===== config.mk =====
export PLATFORM = ihp-sg13g2
export DESIGN_NAME = nibbler_sequencer_flat
export DESIGN_NICKNAME = d
export VERILOG_FILES = /design/src/rtl/nibbler_if.sv /design/src/rtl/nibbler_sequencer.sv /design/src/flat_wrapper.sv
export SDC_FILE = /design/constraint.sdc
export NUM_CORES = 1
export LEC_CHECK = 0
export ABC_AREA = 1
export BUFFER_PORTS_ARGS = -buffer_cell sg13g2_buf_2
export CELL_PAD_IN_SITES_DETAIL_PLACEMENT = 0
export CELL_PAD_IN_SITES_GLOBAL_PLACEMENT = 1
export CORE_MARGIN = 20
export CORE_UTILIZATION = 40
export DETAILED_ROUTE_END_ITERATION = 12
export PLACE_DENSITY_LB_ADDON = 0.1
export SYNTH_ARGS = -nofsm -noshare
export SYNTH_HDL_FRONTEND = slang
export SYNTH_SLANG_ARGS = --single-unit

===== constraint.sdc =====
create_clock -name clk -period 1.9 [get_ports clk]
set_input_delay 0.19 -clock clk [delete_from_list [all_inputs] [get_ports clk]]
set_output_delay 0.19 -clock clk [all_outputs]
set_load 0.03 [all_outputs]

===== src/rtl/nibbler_if.sv =====
// nibbler_if: control bundle between the nibbler sequencer and its datapath.
// The sequencer uses the master modport and the datapath uses the slave modport.
// The halt_req, step and halted signals exist only when NIBBLER_STEP_EN is defined.
interface nibbler_if;
    // Datapath -> sequencer
    logic [3:0]  opcode;
    logic        carry;
    logic        zero;
`ifdef NIBBLER_STEP_EN
    logic        halt_req;
    logic        step;
`endif

    // Sequencer -> datapath
    logic        phase;
    logic        ir_we;
    logic        pc_inc;
    logic        pc_ld;
    logic [1:0]  alu_op;
    logic        src_mem;
    logic        a_we;
    logic        flags_we;
    logic        ram_we;
    logic        ram_oe;
    logic        out_we;
    logic        in_oe;
    logic [15:0] instr_count;
`ifdef NIBBLER_STEP_EN
    logic        halted;
`endif

`ifdef NIBBLER_STEP_EN
    modport master (
        input  opcode, carry, zero, halt_req, step,
        output phase, ir_we, pc_inc, pc_ld, alu_op, src_mem, a_we, flags_we,
               ram_we, ram_oe, out_we, in_oe, instr_count, halted
    );

    modport slave (
        output opcode, carry, zero, halt_req, step,
        input  phase, ir_we, pc_inc, pc_ld, alu_op, src_mem, a_we, flags_we,
               ram_we, ram_oe, out_we, in_oe, instr_count, halted
    );
`else
    modport master (
        input  opcode, carry, zero,
        output phase, ir_we, pc_inc, pc_ld, alu_op, src_mem, a_we, flags_we,
               ram_we, ram_oe, out_we, in_oe, instr_count
    );

    modport slave (
        output opcode, carry, zero,
        input  phase, ir_we, pc_inc, pc_ld, alu_op, src_mem, a_we, flags_we,
               ram_we, ram_oe, out_we, in_oe, instr_count
    );
`endif
endinterface


===== src/rtl/nibbler_sequencer.sv =====
// nibbler_sequencer: two-cycle (FETCH then EXEC) control sequencer for a
// 4-bit accumulator CPU. FETCH loads the instruction register and increments
// the PC. EXEC decodes the opcode and flags combinationally into datapath
// strobes. A 16-bit counter tracks retired instructions.
// Optional feature: define NIBBLER_STEP_EN to add the halt_req/step inputs,
// the halted output and a HALT state for single-stepping.
module nibbler_sequencer (
    input  logic      clk,
    input  logic      reset,
    nibbler_if.master bus
);

    typedef enum logic [1:0] {
        ST_IDLE  = 2'd0,
        ST_FETCH = 2'd1,
`ifdef NIBBLER_STEP_EN
        ST_EXEC  = 2'd2,
        ST_HALT  = 2'd3
`else
        ST_EXEC  = 2'd2
`endif
    } state_e;

    typedef enum logic [3:0] {
        OP_JC   = 4'h0,
        OP_JNC  = 4'h1,
        OP_JZ   = 4'h2,
        OP_JNZ  = 4'h3,
        OP_JMP  = 4'h4,
        OP_NOP  = 4'h5,
        OP_OUT  = 4'h6,
        OP_IN   = 4'h7,
        OP_LIT  = 4'h8,
        OP_ADDI = 4'h9,
        OP_CMPI = 4'hA,
        OP_NORI = 4'hB,
        OP_LD   = 4'hC,
        OP_ADDM = 4'hD,
        OP_ST   = 4'hE,
        OP_NORM = 4'hF
    } opcode_e;

    typedef enum logic [1:0] {
        ALU_PASS_B = 2'b00,
        ALU_ADD    = 2'b01,
        ALU_SUB    = 2'b10,
        ALU_NOR    = 2'b11
    } alu_op_e;

    // Strobes that only EXEC can raise.
    typedef struct packed {
        logic    pc_ld;
        alu_op_e alu_op;
        logic    src_mem;
        logic    a_we;
        logic    flags_we;
        logic    ram_we;
        logic    ram_oe;
        logic    out_we;
        logic    in_oe;
    } exec_strobes_t;

    state_e        state_q, state_d;
    logic          phase_q, phase_d;    // high in EXEC
    logic          fetch_q, fetch_d;    // high in FETCH (ir_we and pc_inc)
    logic [15:0]   instr_count_q, instr_count_d;
    exec_strobes_t exec_strb;

`ifdef NIBBLER_STEP_EN
    logic          halted_q, halted_d;
    logic          step_q, step_d;      // step delayed one cycle for edge detection
    logic          step_rise;

    assign step_rise = bus.step & ~step_q;
`endif

    // Next state, retire counter and the state-derived output bits.
    always_comb begin
        // NOTE: every variable written here gets a default first, so no path can leave one unassigned and infer a latch.
        state_d       = ST_IDLE;
        instr_count_d = instr_count_q;

        case (state_q)
            ST_IDLE:  state_d = ST_FETCH;
            ST_FETCH: state_d = ST_EXEC;
            ST_EXEC: begin
                // Leaving EXEC retires the instruction. The 16-bit add wraps from 0xFFFF to 0.
                instr_count_d = instr_count_q + 16'd1;
`ifdef NIBBLER_STEP_EN
                state_d = bus.halt_req ? ST_HALT : ST_FETCH;
`else
                state_d = ST_FETCH;
`endif
            end
`ifdef NIBBLER_STEP_EN
            // Leave HALT when halt_req drops, or run one instruction on a new step press.
            ST_HALT:  state_d = (!bus.halt_req || step_rise) ? ST_FETCH : ST_HALT;
`endif
            default:  state_d = ST_IDLE;    // any corrupted encoding recovers via IDLE
        endcase

        // Register the outputs from the next state so they are glitch-free flop outputs.
        phase_d = (state_d == ST_EXEC);
        fetch_d = (state_d == ST_FETCH);
`ifdef NIBBLER_STEP_EN
        halted_d = (state_d == ST_HALT);
        step_d   = bus.step;
`endif
    end

    // State, counter and registered output flops with synchronous reset.
    always_ff @(posedge clk) begin
        // NOTE: non-blocking assignments make every flop sample the pre-edge value of every other flop.
        if (reset) begin
            state_q       <= ST_IDLE;
            phase_q       <= 1'b0;
            fetch_q       <= 1'b0;
            instr_count_q <= '0;
`ifdef NIBBLER_STEP_EN
            halted_q      <= 1'b0;
            step_q        <= 1'b0;
`endif
        end else begin
            state_q       <= state_d;
            phase_q       <= phase_d;
            fetch_q       <= fetch_d;
            instr_count_q <= instr_count_d;
`ifdef NIBBLER_STEP_EN
            halted_q      <= halted_d;
            step_q        <= step_d;
`endif
        end
    end

    // EXEC strobes decoded from the live opcode and the flags as sampled in this cycle.
    always_comb begin
        exec_strb = '0;
        if (phase_q) begin
            case (opcode_e'(bus.opcode))
                OP_JC:   exec_strb.pc_ld = bus.carry;
                OP_JNC:  exec_strb.pc_ld = ~bus.carry;
                OP_JZ:   exec_strb.pc_ld = bus.zero;
                OP_JNZ:  exec_strb.pc_ld = ~bus.zero;
                OP_JMP:  exec_strb.pc_ld = 1'b1;
                OP_NOP:  ;
                OP_OUT:  exec_strb.out_we = 1'b1;
                OP_IN: begin
                    exec_strb.in_oe = 1'b1;
                    exec_strb.a_we  = 1'b1;
                end
                OP_LIT: begin
                    exec_strb.alu_op = ALU_PASS_B;
                    exec_strb.a_we   = 1'b1;
                end
                OP_ADDI: begin
                    exec_strb.alu_op   = ALU_ADD;
                    exec_strb.a_we     = 1'b1;
                    exec_strb.flags_we = 1'b1;
                end
                OP_CMPI: begin
                    exec_strb.alu_op   = ALU_SUB;
                    exec_strb.flags_we = 1'b1;
                end
                OP_NORI: begin
                    exec_strb.alu_op   = ALU_NOR;
                    exec_strb.a_we     = 1'b1;
                    exec_strb.flags_we = 1'b1;
                end
                OP_LD: begin
                    exec_strb.ram_oe  = 1'b1;
                    exec_strb.src_mem = 1'b1;
                    exec_strb.alu_op  = ALU_PASS_B;
                    exec_strb.a_we    = 1'b1;
                end
                OP_ADDM: begin
                    exec_strb.ram_oe   = 1'b1;
                    exec_strb.src_mem  = 1'b1;
                    exec_strb.alu_op   = ALU_ADD;
                    exec_strb.a_we     = 1'b1;
                    exec_strb.flags_we = 1'b1;
                end
                OP_ST:   exec_strb.ram_we = 1'b1;
                OP_NORM: begin
                    exec_strb.ram_oe   = 1'b1;
                    exec_strb.src_mem  = 1'b1;
                    exec_strb.alu_op   = ALU_NOR;
                    exec_strb.a_we     = 1'b1;
                    exec_strb.flags_we = 1'b1;
                end
            endcase
        end
    end

    assign bus.phase       = phase_q;
    assign bus.ir_we       = fetch_q;
    assign bus.pc_inc      = fetch_q;
    assign bus.pc_ld       = exec_strb.pc_ld;
    assign bus.alu_op      = exec_strb.alu_op;
    assign bus.src_mem     = exec_strb.src_mem;
    assign bus.a_we        = exec_strb.a_we;
    assign bus.flags_we    = exec_strb.flags_we;
    assign bus.ram_we      = exec_strb.ram_we;
    assign bus.ram_oe      = exec_strb.ram_oe;
    assign bus.out_we      = exec_strb.out_we;
    assign bus.in_oe       = exec_strb.in_oe;
    assign bus.instr_count = instr_count_q;
`ifdef NIBBLER_STEP_EN
    assign bus.halted      = halted_q;
`endif

    // The datapath must never see both PC sources or both RAM directions at once.
    a_pc_source_exclusive: assert property (@(posedge clk) !(bus.pc_inc && bus.pc_ld));
    a_ram_dir_exclusive:   assert property (@(posedge clk) !(bus.ram_we && bus.ram_oe));

endmodule


===== src/flat_wrapper.sv =====
// flat-port wrapper written by rule: the top's interface ports become plain ports
module nibbler_sequencer_flat 
  (clk, reset, bus_opcode, bus_carry, bus_zero, bus_phase, bus_ir_we, bus_pc_inc, bus_pc_ld, bus_alu_op, bus_src_mem, bus_a_we, bus_flags_we, bus_ram_we, bus_ram_oe, bus_out_we, bus_in_oe, bus_instr_count);
  nibbler_if bus_i ();
  input  logic clk;
  input  logic reset;
  input wire logic [$bits(bus_i.opcode)-1:0] bus_opcode;
  input wire logic [$bits(bus_i.carry)-1:0] bus_carry;
  input wire logic [$bits(bus_i.zero)-1:0] bus_zero;
  output wire logic [$bits(bus_i.phase)-1:0] bus_phase;
  output wire logic [$bits(bus_i.ir_we)-1:0] bus_ir_we;
  output wire logic [$bits(bus_i.pc_inc)-1:0] bus_pc_inc;
  output wire logic [$bits(bus_i.pc_ld)-1:0] bus_pc_ld;
  output wire logic [$bits(bus_i.alu_op)-1:0] bus_alu_op;
  output wire logic [$bits(bus_i.src_mem)-1:0] bus_src_mem;
  output wire logic [$bits(bus_i.a_we)-1:0] bus_a_we;
  output wire logic [$bits(bus_i.flags_we)-1:0] bus_flags_we;
  output wire logic [$bits(bus_i.ram_we)-1:0] bus_ram_we;
  output wire logic [$bits(bus_i.ram_oe)-1:0] bus_ram_oe;
  output wire logic [$bits(bus_i.out_we)-1:0] bus_out_we;
  output wire logic [$bits(bus_i.in_oe)-1:0] bus_in_oe;
  output wire logic [$bits(bus_i.instr_count)-1:0] bus_instr_count;
  assign bus_i.opcode = bus_opcode;
  assign bus_i.carry = bus_carry;
  assign bus_i.zero = bus_zero;
  assign bus_phase = bus_i.phase;
  assign bus_ir_we = bus_i.ir_we;
  assign bus_pc_inc = bus_i.pc_inc;
  assign bus_pc_ld = bus_i.pc_ld;
  assign bus_alu_op = bus_i.alu_op;
  assign bus_src_mem = bus_i.src_mem;
  assign bus_a_we = bus_i.a_we;
  assign bus_flags_we = bus_i.flags_we;
  assign bus_ram_we = bus_i.ram_we;
  assign bus_ram_oe = bus_i.ram_oe;
  assign bus_out_we = bus_i.out_we;
  assign bus_in_oe = bus_i.in_oe;
  assign bus_instr_count = bus_i.instr_count;
  nibbler_sequencer u_core (.clk(clk), .reset(reset), .bus(bus_i));
endmodule

# ---- Word level (Yosys, flattened, before mapping)
# Index checks and enable logic that the tools add are counted.
dict set report totals {
  input_bits 8
  register_bits 20
  out_inout_bits 29
}
dict set report classes {
  n_bitwise 2
  eq_ne 18
  add_sub_neg 1
  muxes 10
  reduce_logical 8
}
# op count
set op_table {}
lappend op_table {{== test 4 bit (second input constant)} 8}
lappend op_table {{adder 16 x 1 -> 16 bit (second input constant)} 1}
lappend op_table {{== test 4 x 3 -> 1 bit (second input constant)} 3}
lappend op_table {{two-way mux 10 bit} 1}
lappend op_table {{== test 4 x 2 -> 1 bit (second input constant)} 2}
lappend op_table {{OR reduction 7 bit} 1}
lappend op_table {{two-way mux 1 bit} 6}
lappend op_table {{case mux 2 bit (3 select lines)} 1}
lappend op_table {{OR reduction 2 bit} 3}
lappend op_table {{case mux 1 bit (5 select lines)} 1}
lappend op_table {{OR reduction 5 bit} 1}
lappend op_table {{== test 2 x 1 -> 1 bit (second input constant)} 2}
lappend op_table {{== test 2 bit (second input constant)} 2}
lappend op_table {{== test 4 x 1 -> 1 bit (second input constant)} 1}
lappend op_table {{zero test 4 bit} 1}
lappend op_table {{case mux 2 bit (2 select lines)} 1}
lappend op_table {{OR reduction 3 bit} 1}
lappend op_table {{zero test 2 bit} 1}
lappend op_table {{inverter 1 bit} 2}

# ---- Logic depth before layout (Yosys ltp)
# Gate-level depths: netlist of run 1.
dict set report logic_depth {
  word_depth 4
  ltp_mapped 10
}

# ---- Worst setup path after synthesis of run 1
# No wires, ideal clock.
dict set report synth_timing {
  kind {reg2reg}
  start {register u_core.state_q[1]}
  end {register u_core.instr_count_q[14], in the netlist u_core.bus.instr_count[14]}
  stages_incl_launch_ff 10
  setup_time_ns 0.119
  path_slack_ns 0.490
  required_time_ns 1.781
  arrival_ns 1.291
  cell_sequence {dfrbpq_1 -> inv_2 -> nor2_2 -> nand4_1 -> nor3_2 -> nand4_1 -> nor3_2 -> and2_1 -> nor2_1 -> nor2_2}
}
dict set report synth_between {
  elab_chain_len 1
}
# item line
set synth_lines {}
lappend synth_lines {{start: declaration} nibbler_sequencer.sv:63} ;# state_e state_q, state_d;
lappend synth_lines {{start signal: assignment} nibbler_sequencer.sv:124} ;# state_q <= state_d;
lappend synth_lines {{== test 2 bit} nibbler_sequencer.sv:83} ;# case (state_q)
lappend synth_lines {{end signal: assignment} nibbler_sequencer.sv:127} ;# instr_count_q <= instr_count_d;
lappend synth_lines {{end: declaration} nibbler_sequencer.sv:66} ;# logic [15:0] instr_count_q, instr_count_d;
# No other way between the ends.
# A chain may end at the register's enable or synchronous reset.

# ---- Worst setup path in the final report of run 1
# Same ends and word-level chain as after synthesis.

==> results of run 1 <==
[layout make-up]
type	count	area, um2	share of cell area, %
sequential	18	881.8	39.93
multi-input combinational	76	682.2	30.90
timing repair buffer	38	341.1	15.45
tie	18	130.6	5.916
inverter	21	116.1	5.259
clock buffer	5	45.36	2.054
clock inverter	2	10.89	0.4930
[synthesized netlist by cell type]
master	n
nand3_1	2
and3_1	1
o21ai_1	3
nor2_1	21
nor2_2	2
inv_2	1
dfrbpq_1	18
nand2_1	9
nor3_1	20
nand2_2	2
nand4_1	3
nand3b_1	1
a21oi_1	3
tiehi	1
and2_1	1
buf_1	3
nand2b_2	1
nand2b_1	2
nor2b_1	2
nor3_2	3
inv_1	20
[routing by layer]
layer	routed length [um]	GRT usage [%]	share of wire [%]
Metal5	0	0	0
Metal4	15	0	0.45
Metal3	1637	7.470	50
Metal2	1645	10.74	50
[worst max-delay path by stage]
stage	startpoint	end	slack [ns]	cells after the start
finish	u_core.state_q[1]$_SDFF_PP0_	u_core.bus.instr_count[14]$_SDFFE_PP0P_	0.41	9
global route	u_core.state_q[1]$_SDFF_PP0_	u_core.bus.instr_count[14]$_SDFFE_PP0P_	0.22	9
CTS	u_core.state_q[1]$_SDFF_PP0_	u_core.bus.instr_count[14]$_SDFFE_PP0P_	0.37	9
detailed placement	u_core.state_q[1]$_SDFF_PP0_	u_core.bus.instr_count[14]$_SDFFE_PP0P_	0.40	9
global placement	u_core.state_q[1]$_SDFF_PP0_	u_core.bus.instr_count[14]$_SDFFE_PP0P_	0.47	9
floorplan	u_core.state_q[1]$_SDFF_PP0_	u_core.bus.instr_count[14]$_SDFFE_PP0P_	0.49	9
[worst register-to-register path, stage by stage (launching register included)]
cell,delay [ns]
dfrbpq_1,0.23
inv_2,0.06
nor2_2,0.09
nand4_1,0.21
nor3_2,0.16
nand4_1,0.21
nor3_2,0.19
and2_1,0.14
nor2_1,0.04
nor2_2,0.04
[cell families after synthesis]
| logic type | share of synthesized area, % |
|---|---|
| AO/OA/AOI/OAI | 3.185 |
| buffers and inverters | 8.068 |
| flip-flops | 51.59 |
| other | 0.4246 |
| AND/OR/NAND/NOR | 36.73 |
[sequential cells by signal, indices dropped and copies added (netlist names)]
register and cells:
u_core.bus.instr_count 16, u_core.bus.ir_we 1, u_core.state_q 1
[power breakdown]
part / internal (mW) / switching, mW
sequential: 0.514 / 0.00287
clock: 0.0554 / 0.0840
combinational: 0.0144 / 0.0296
total: 0.583 / 0.116
==> run summary, run 1 <==
Outcome: finished clean
Worst Skew: 0.004251 ns
Setup Fix Bufs, Post-CTS: 0
Final setup viols: 0
Arrival time worst endpoint: 1.57 ns
Grt ovf: 0
Hold path depth: 2
Flops & latches, synth: 18
YS warnings: 1
Initial DRC count: 20
Fill cell total of the finished layout: 227
Placed cells: 171
Crit-path cells: inv_2 > nor2_2 > nand4_1 > nor3_2 > nand4_1 > nor3_2 > and2_1 > nor2_1 > nor2_2
Hold buffers post-CTS: 0
FMAX: 669.9 MHz
Final instance area: 2208 um2
Setup Slack @ Placement: 0.3968 ns
Setup TNS: 0 ns
Post-DR vias/cell: 4.899
Pins over their fanout limit: 0
Die H: 105.4 um
Pleak: 115.8 nW
Slowest CP cell: dfrbpq_1
Element type at the critical path end: register
Layout Nets: 186
Vias in the first global route: 894
Worst Path Buf+Inv: 1
Hold Crit Start: reset
Max Root-Sink Buffers: 2
Critical Path Start Type: register
Fin worst setup slack: 0.4073 ns
Final max-slew violation count: 0
Tapcells: 0
Antenna Violating Nets Remaining: 0
Commonest cells after routing, fill and taps aside: buf_2 (41), inv_1 (22), nor2_1 (21)
Commonest non-fill, non-tap cell in the layout: buf_2
Final period util: 78.56%
Register area share after synthesis: 51.59%
H-tree levels: 2
First drt pass iteration count: 4
Crit path max fanout: 5
Worst-Margin Slew: 0.1944 ns
Tot Pwr: 699.8 uW
Largest net degree at the start of global routing: 9
Worst r2r dst: u_core.bus.instr_count[14]$_SDFFE_PP0P_
CTS tree: done
Area growth, synth to finish: 29.19%
Root buffer cell: buf_2
Synth top area share: 51.59%
Mapped Area: 1709 um2
Peak supply drop: 0.002118 V
Final WL: 3299 um
Kind of critical path: register to register
Reg-to-reg setup timing slack: 0.41 ns
Required @ worst endpoint: 1.98 ns
Drt drc: 0
Slowest Stage Delay on Critical Path: 0.23 ns
Die Wd: 105.4 um
Worst skew pair latency: 0.19 ns
Cells after Synth: 119
Post-CTS resize count: 0
Die Area: 11,100 um2
CP delay by family, top: simple AND/OR/NAND/NOR gates
Ranking of synthesized cells by area: dfrbpq_1 (52%), nor3_1 (11%), nor2_1 (8.9%), inv_1 (6.4%), nand2_1 (3.8%)
RSZ-0062 raised after global routing: no
Final Util: 56.34%
Routed via count: 872
Min Hold Slack: 0.1403 ns
All-Layer GR Usage: 4.451%
Hold endpoint: u_core.bus.ir_we$_SDFF_PP0_
Yosys top cell by area: dfrbpq_1
N_diodes: 0
Share of cells above drive strength 1: 28.09%
Clock-pin slew on the worst setup and hold paths: 0.05 ns
Final hold violations: 0
Core area: 3919 um2
Placement Rows: 16
HPWL Detailed: 2724 um
Initial Utilization: 43.61%
Hold Crit Class: primary input to register
Distinct cells, synth: 21
P per Cell Area: 316.9 nW/um2
# port buffers: 36
Worst r2r path cells: 9
Final Wtd Congestion: 0.5222
Clk sinks: 18
Cts bufs inserted: 5
Fin crit period: 1.493 ns
Fin cells: 178
Critical R2R Launch: u_core.state_q[1]$_SDFF_PP0_
Routed len/inst: 18.53 um
Area after DPL: 2152 um2
Slew margin rel.: 92.25%
Synthesized area per cell: 14.36 um2
Max_cap viols: 0
First-pass GRT wire length: 5227 um
Initial antenna violation count: 0
I/O pin cnt: 37
Power figures use the tool's default switching activity.
==> run 2, diff against run 1 <==
- CORE_UTILIZATION: 40 -> 34
- clock period: 1.9 -> 1.25 ns (I/O delays scaled with it)
==> run 2 against run 1 <==
  * The flow now finishes with violations (setup timing)
  * Cell count is 10% higher
  * Combinational power is 66% higher
  * Register-to-register slack worse by 0.43 ns
  * Hold slack worse by 0.045 ns
  * Power is 65% higher
  * Clock power is 110% higher
  * Non-clock buffer count is 17 higher
  * Global-route usage is 0.23 points lower
  * Sequential share of layout area is 2.6 points lower
  * Worst setup slack worse by 0.43 ns
  * Final area is 8.1% higher
  * Sequential power is 53% higher
==> run summary, run 2 (synthesis gave the netlist of run 1 again) <==
Final setup viols: 2
Pleak: 157.3 nW
Outcome: complete, but fails checks
Clock-pin slew on the worst setup and hold paths: 0.04 ns
Area taken by multi-input logic gates: 689.5 um2
First drt pass iteration count: 4
Failing checks: setup timing
Area growth, synth to finish: 39.70%
Placement Rows: 18
Routing usage on Metal4: 0%
Root buffer cell: buf_4
Routed len/inst: 18.40 um
Final Util: 49.74%
DR WL Metal3: 1411 um
CTS tree: done
Die Wd: 110.9 um
Hold Crit Class: primary input to register
Max_cap viols: 0
Slew margin rel.: 92.71%
Metal2 GRT Util: 11.26%
Reg-to-reg setup timing slack: -0.02 ns
Die H: 110.9 um
Final max-slew violation count: 0
NetSw: 185.8 uW
Pins over their fanout limit: 0
Hold buffers post-CTS: 0
Critical Path Start Type: register
Worst skew pair latency: 0.18 ns
Metal3 usage: 6.276%
HPWL Detailed: 2974 um
Final Wtd Congestion: 0.5077
Power share of the sequential group: 68.1%
Metal4 routed WL: 117 um
Tot Pwr: 1.157 mW
Element type at the critical path end: register
Final hold violations: 0
I/O pin cnt: 37
FMAX: 788.8 MHz
Net Sw Frac: 16.06%
Fin cells: 196
N_diodes: 0
P per Cell Area: 484.5 nW/um2
Antenna Violating Nets Remaining: 0
Commonest non-fill, non-tap cell in the layout: buf_2
Die Area: 12,300 um2
Clock share of power: 25.6%
Share of cells above drive strength 1: 30.61%
Initial antenna violation count: 0
First-pass GRT wire length: 5479 um
H-tree levels: 2
Largest net degree at the start of global routing: 9
Cts bufs inserted: 5
Fin crit period: 1.268 ns
RSZ-0062 raised after global routing: yes
Kind of critical path: register to register
Worst Skew: 0.003979 ns
Commonest cells after routing, fill and taps aside: buf_2 (37), inv_1 (20), nor2_1 (20), nor3_1 (20), buf_1 (19)
Layout Nets: 203
Final WL: 3607 um
Fill cell total of the finished layout: 314
Tapcells: 0
Initial DRC count: 43
FF+latch area: 890.9 um2
Grt ovf: 0
Routed via count: 902
Drt drc: 0
Core area: 4801 um2
Crit path max fanout: 5
All-Layer GR Usage: 4.218%
# port buffers: 36
Required @ worst endpoint: 1.31 ns
Max reg flops: 16
Peak supply drop: 0.005365 V
Initial Utilization: 35.60%
Final period util: 101.4%
Vias in the first global route: 925
Arrival time worst endpoint: 1.33 ns
Total internal power: 970.9 uW
GR peak layer: Metal2
Clk sinks: 18
Max Root-Sink Buffers: 2
Post-DR vias/cell: 4.602
Metal2 WL: 2078 um
Fin worst setup slack: -0.01772 ns
Comb pwr share: 6.3%
Placed cells: 187
Worst-Margin Slew: 0.1827 ns
[run 2: repair_timing]
action                     4_1_cts  5_1_grt
setup buffers                    2        1
pin swaps                        3        1
setup endpoints to repair        3        6
resized for setup                3        2
[run 2: metal layers]
layer   up-vias  share of wire [%]
Metal2      363                 58
Metal1      526                  -
Metal3       13                 39
Metal5        -                  0
Metal4        0                3.2
[run 2: metrics by stage]
step           hold WS, ns  TNS (ns)  cell area [um2]  setup WS, ns
5_1_grt            0.08369   -0.6751             2388       -0.1564
2_1_floorplan       0.1837   -0.2924             1842       -0.1185
3_3_place_gp        0.2867         0             2277      0.005369
4_1_cts            0.08680  -0.09913             2390      -0.04639
6_report           0.09535  -0.01893             2388      -0.01772
3_5_place_dp        0.2844   -0.1098             2277      -0.04692
[run 2: final timing paths]
path                            cells past startpoint                              startpoint                                 endpoint
worst min register to register                      2  u_core.bus.instr_count[6]$_SDFFE_PP0P_   u_core.bus.instr_count[6]$_SDFFE_PP0P_
worst min-delay path                                2                                   reset              u_core.bus.ir_we$_SDFF_PP0_
worst max-delay path                                9  u_core.bus.instr_count[1]$_SDFFE_PP0P_  u_core.bus.instr_count[14]$_SDFFE_PP0P_
worst max register to register                      9  u_core.bus.instr_count[1]$_SDFFE_PP0P_  u_core.bus.instr_count[14]$_SDFFE_PP0P_
[run 2: power by group through the flow]
| stage | clock [mW] | combinational [mW] | sequential (mW) |
|---|---|---|---|
| floorplan | 0 | 0.0349 | 0.804 |
| global route | 0.335 | 0.0796 | 0.787 |
| finish | 0.296 | 0.0730 | 0.788 |
| global placement | 0 | 0.0717 | 0.797 |
| CTS | 0.308 | 0.0731 | 0.788 |
| detailed placement | 0 | 0.0729 | 0.797 |
[run 2: cell type report]
cell class	count	area share (%)
Clock buffer	6	3.343
Sequential cell	18	37.31
Inverter	21	5.015
Timing Repair Buffer	55	19.53
Tie cell	18	5.471
Multi-Input combinational cell	76	28.88
Clock inverter	2	0.4559
[run 2: worst max-delay path, stage by stage, from the launching register on]
cell and delay (ns):
dfrbpq_2 0.19, nand2_2 0.06, nor3_2 0.08, nand4_1 0.16, nor3_2 0.11, nand4_1 0.15, nor3_2 0.17, and2_1 0.14
nor2_1 0.04, nor2_2 0.05
==> run 3, diff against run 2 <==
--- a/config.mk
+++ b/config.mk
@@ -9,2 +9,3 @@
 export BUFFER_PORTS_ARGS = -buffer_cell sg13g2_buf_2
+export CAP_MARGIN = 20
 export CELL_PAD_IN_SITES_DETAIL_PLACEMENT = 0
@@ -12,3 +13,3 @@
 export CORE_MARGIN = 20
-export CORE_UTILIZATION = 34
+export CORE_UTILIZATION = 30
 export DETAILED_ROUTE_END_ITERATION = 12
==> constraint.sdc (replaced) <==
create_clock -name clk -period 1.25 [get_ports clk]
set_input_delay 0.1875 -clock clk [delete_from_list [all_inputs] [get_ports clk]]
set_output_delay 0.1875 -clock clk [all_outputs]
set_load 0.03 [all_outputs]
==> run 3 against run 2 <==
  * Global-route usage down 0.29 points
  * Largest power group unchanged
  * Register-to-register slack worse by 0.03 ns
  * Non-clock buffer count up 6
  * Flip-flop and latch count unchanged
  * The flow still finishes with violations (setup timing)
  * Clock-buffer cell count unchanged
  * Maximum frequency down 2.5%
  * Critical path depth unchanged
  * Worst setup slack worse by 0.032 ns
  * Die area up 8.4%
  * Combinational power up 1%
  * First-iteration DRC count down 26%
  * Clock power about the same
==> run summary, run 3 (synthesis gave the netlist of run 1 again) <==
Crit-path cells: nand2_2 > nor3_2 > nand4_1 > nor3_2 > nand4_1 > nor3_2 > and2_1 > nor2_1 > nor2_2
Peak supply drop: 0.002249 V
Commonest cells after routing, fill and taps aside: buf_2 (36), buf_1 (26), inv_1 (20)
Routed via count: 926
Worst skew pair latency: 0.19 ns
Drt drc: 0
RSZ-0062 raised after global routing: yes
Element type at the critical path end: register
I/O pin cnt: 37
Post-DR vias/cell: 4.584
Critical R2R Launch: u_core.bus.instr_count[1]$_SDFFE_PP0P_
Vias in the first global route: 969
Final max-slew violation count: 0
First drt pass iteration count: 4
Outcome: complete, but fails checks
Commonest non-fill, non-tap cell in the layout: buf_2
Largest net degree at the start of global routing: 9
Cts bufs inserted: 5
Core area: 5378 um2
Worst r2r dst: u_core.bus.instr_count[14]$_SDFFE_PP0P_
Initial Utilization: 31.78%
Die Area: 13,340 um2
Area after DPL: 2270 um2
Final period util: 104.0%
Max reg flops: 16
Clock-pin slew on the worst setup and hold paths: 0.04 ns
Share of cells above drive strength 1: 30.69%
Setup TNS: -0.09106 ns
CTS tree: done
Worst Skew: 0.007670 ns
Max_cap viols: 0
Arrival time worst endpoint: 1.37 ns
Final instance area: 2444 um2
Hold Crit Class: primary input to register
Fin crit period: 1.300 ns
Slew margin rel.: 92.03%
Slowest CP cell: dfrbpq_2
Final Wtd Congestion: 0.5508
Die H: 115.5 um
HPWL Detailed: 3031 um
Root buffer cell: buf_4
H-tree levels: 2
All-Layer GR Usage: 3.928%
Pins over their fanout limit: 0
N_diodes: 0
Final WL: 3675 um
Reg-to-reg setup timing slack: -0.05 ns
Area growth, synth to finish: 42.99%
Initial DRC count: 32
Routed len/inst: 18.19 um
Worst Path Buf+Inv: 0
Crit path max fanout: 5
Fill cell total of the finished layout: 357
Final hold violations: 0
Critical path origin: u_core.bus.instr_count[1]$_SDFFE_PP0P_
Clk sinks: 18
Kind of critical path: register to register
Slowest Stage Delay on Critical Path: 0.19 ns
Pleak: 189.3 nW
CP dominant cell by count: nor3_2
Required @ worst endpoint: 1.32 ns
P per Cell Area: 473.6 nW/um2
Tapcells: 0
First-pass GRT wire length: 5796 um
Initial antenna violation count: 0
FMAX: 769.3 MHz
Capture point of the worst path: u_core.bus.instr_count[14]$_SDFFE_PP0P_
# port buffers: 36
Placement Rows: 19
Tot Pwr: 1.157 mW
Grt ovf: 0
Crit path depth: 9
Worst-Margin Slew: 0.1998 ns
Final setup viols: 3
CP delay by family, top: simple AND/OR/NAND/NOR gates
Min Hold Slack: 0.1620 ns
Hold buffers post-CTS: 0
Max Root-Sink Buffers: 2
Worst r2r path cells: 9
Critical Path Start Type: register
Antenna Violating Nets Remaining: 0
Final Util: 45.45%
Failing checks: setup timing
Hold path depth: 2
Die Wd: 115.5 um
Fin worst setup slack: -0.04988 ns
Layout Nets: 209
## run 3: worst min path at each step
| stage | startpoint | to | slack, ns |
|---|---|---|---|
| final | reset | u_core.bus.ir_we$_SDFF_PP0_ | 0.16 |
| after global routing | reset | u_core.bus.ir_we$_SDFF_PP0_ | 0.17 |
| after CTS | reset | u_core.bus.ir_we$_SDFF_PP0_ | 0.16 |
| after detailed placement | u_core.bus.instr_count[11]$_SDFFE_PP0P_ | u_core.bus.instr_count[11]$_SDFFE_PP0P_ | 0.31 |
| after global placement | u_core.bus.instr_count[11]$_SDFFE_PP0P_ | u_core.bus.instr_count[11]$_SDFFE_PP0P_ | 0.31 |
| after floorplan | reset | u_core.bus.instr_count[10]$_SDFFE_PP0P_ | 0.25 |
## run 3: what timing repair did
| item | in CTS | in global routing |
|---|---|---|
| pin swaps | 3 | 4 |
| setup endpoints to repair | 4 | 8 |
| gates resized for setup | 3 | 4 |
| setup buffers | 8 | 4 |
## run 3: final cells by class
type	instances	area (um2)	area share [%]
clock buffer	6	79.83	3.267
multi-input combinational	76	704.0	28.80
sequential	18	890.9	36.45
tie	18	130.6	5.345
inverter	21	119.8	4.900
timing repair buffer	61	508.0	20.79
clock inverter	2	10.89	0.4454
## run 3: power breakdown
group	internal (mW)	switching (mW)
clock network	0.161	0.135
logic	0.0246	0.0492
registers	0.786	0.00219
total	0.971	0.186
## run 3: metrics by stage
stage | std cells | setup WS, ns
after global routing | 202 | -0.1844
after floorplan | 136 | -0.1185
final | 202 | -0.04988
after CTS | 201 | -0.06432
after detailed placement | 186 | -0.07448
after global placement | 186 | 0.004430
## run 3: layer usage
metal | global-route usage (%) | wire length [um]
Metal2 | 9.542 | 2002
Metal3 | 6.535 | 1666
Metal4 | 0 | 6
Metal5 | 0 | 0
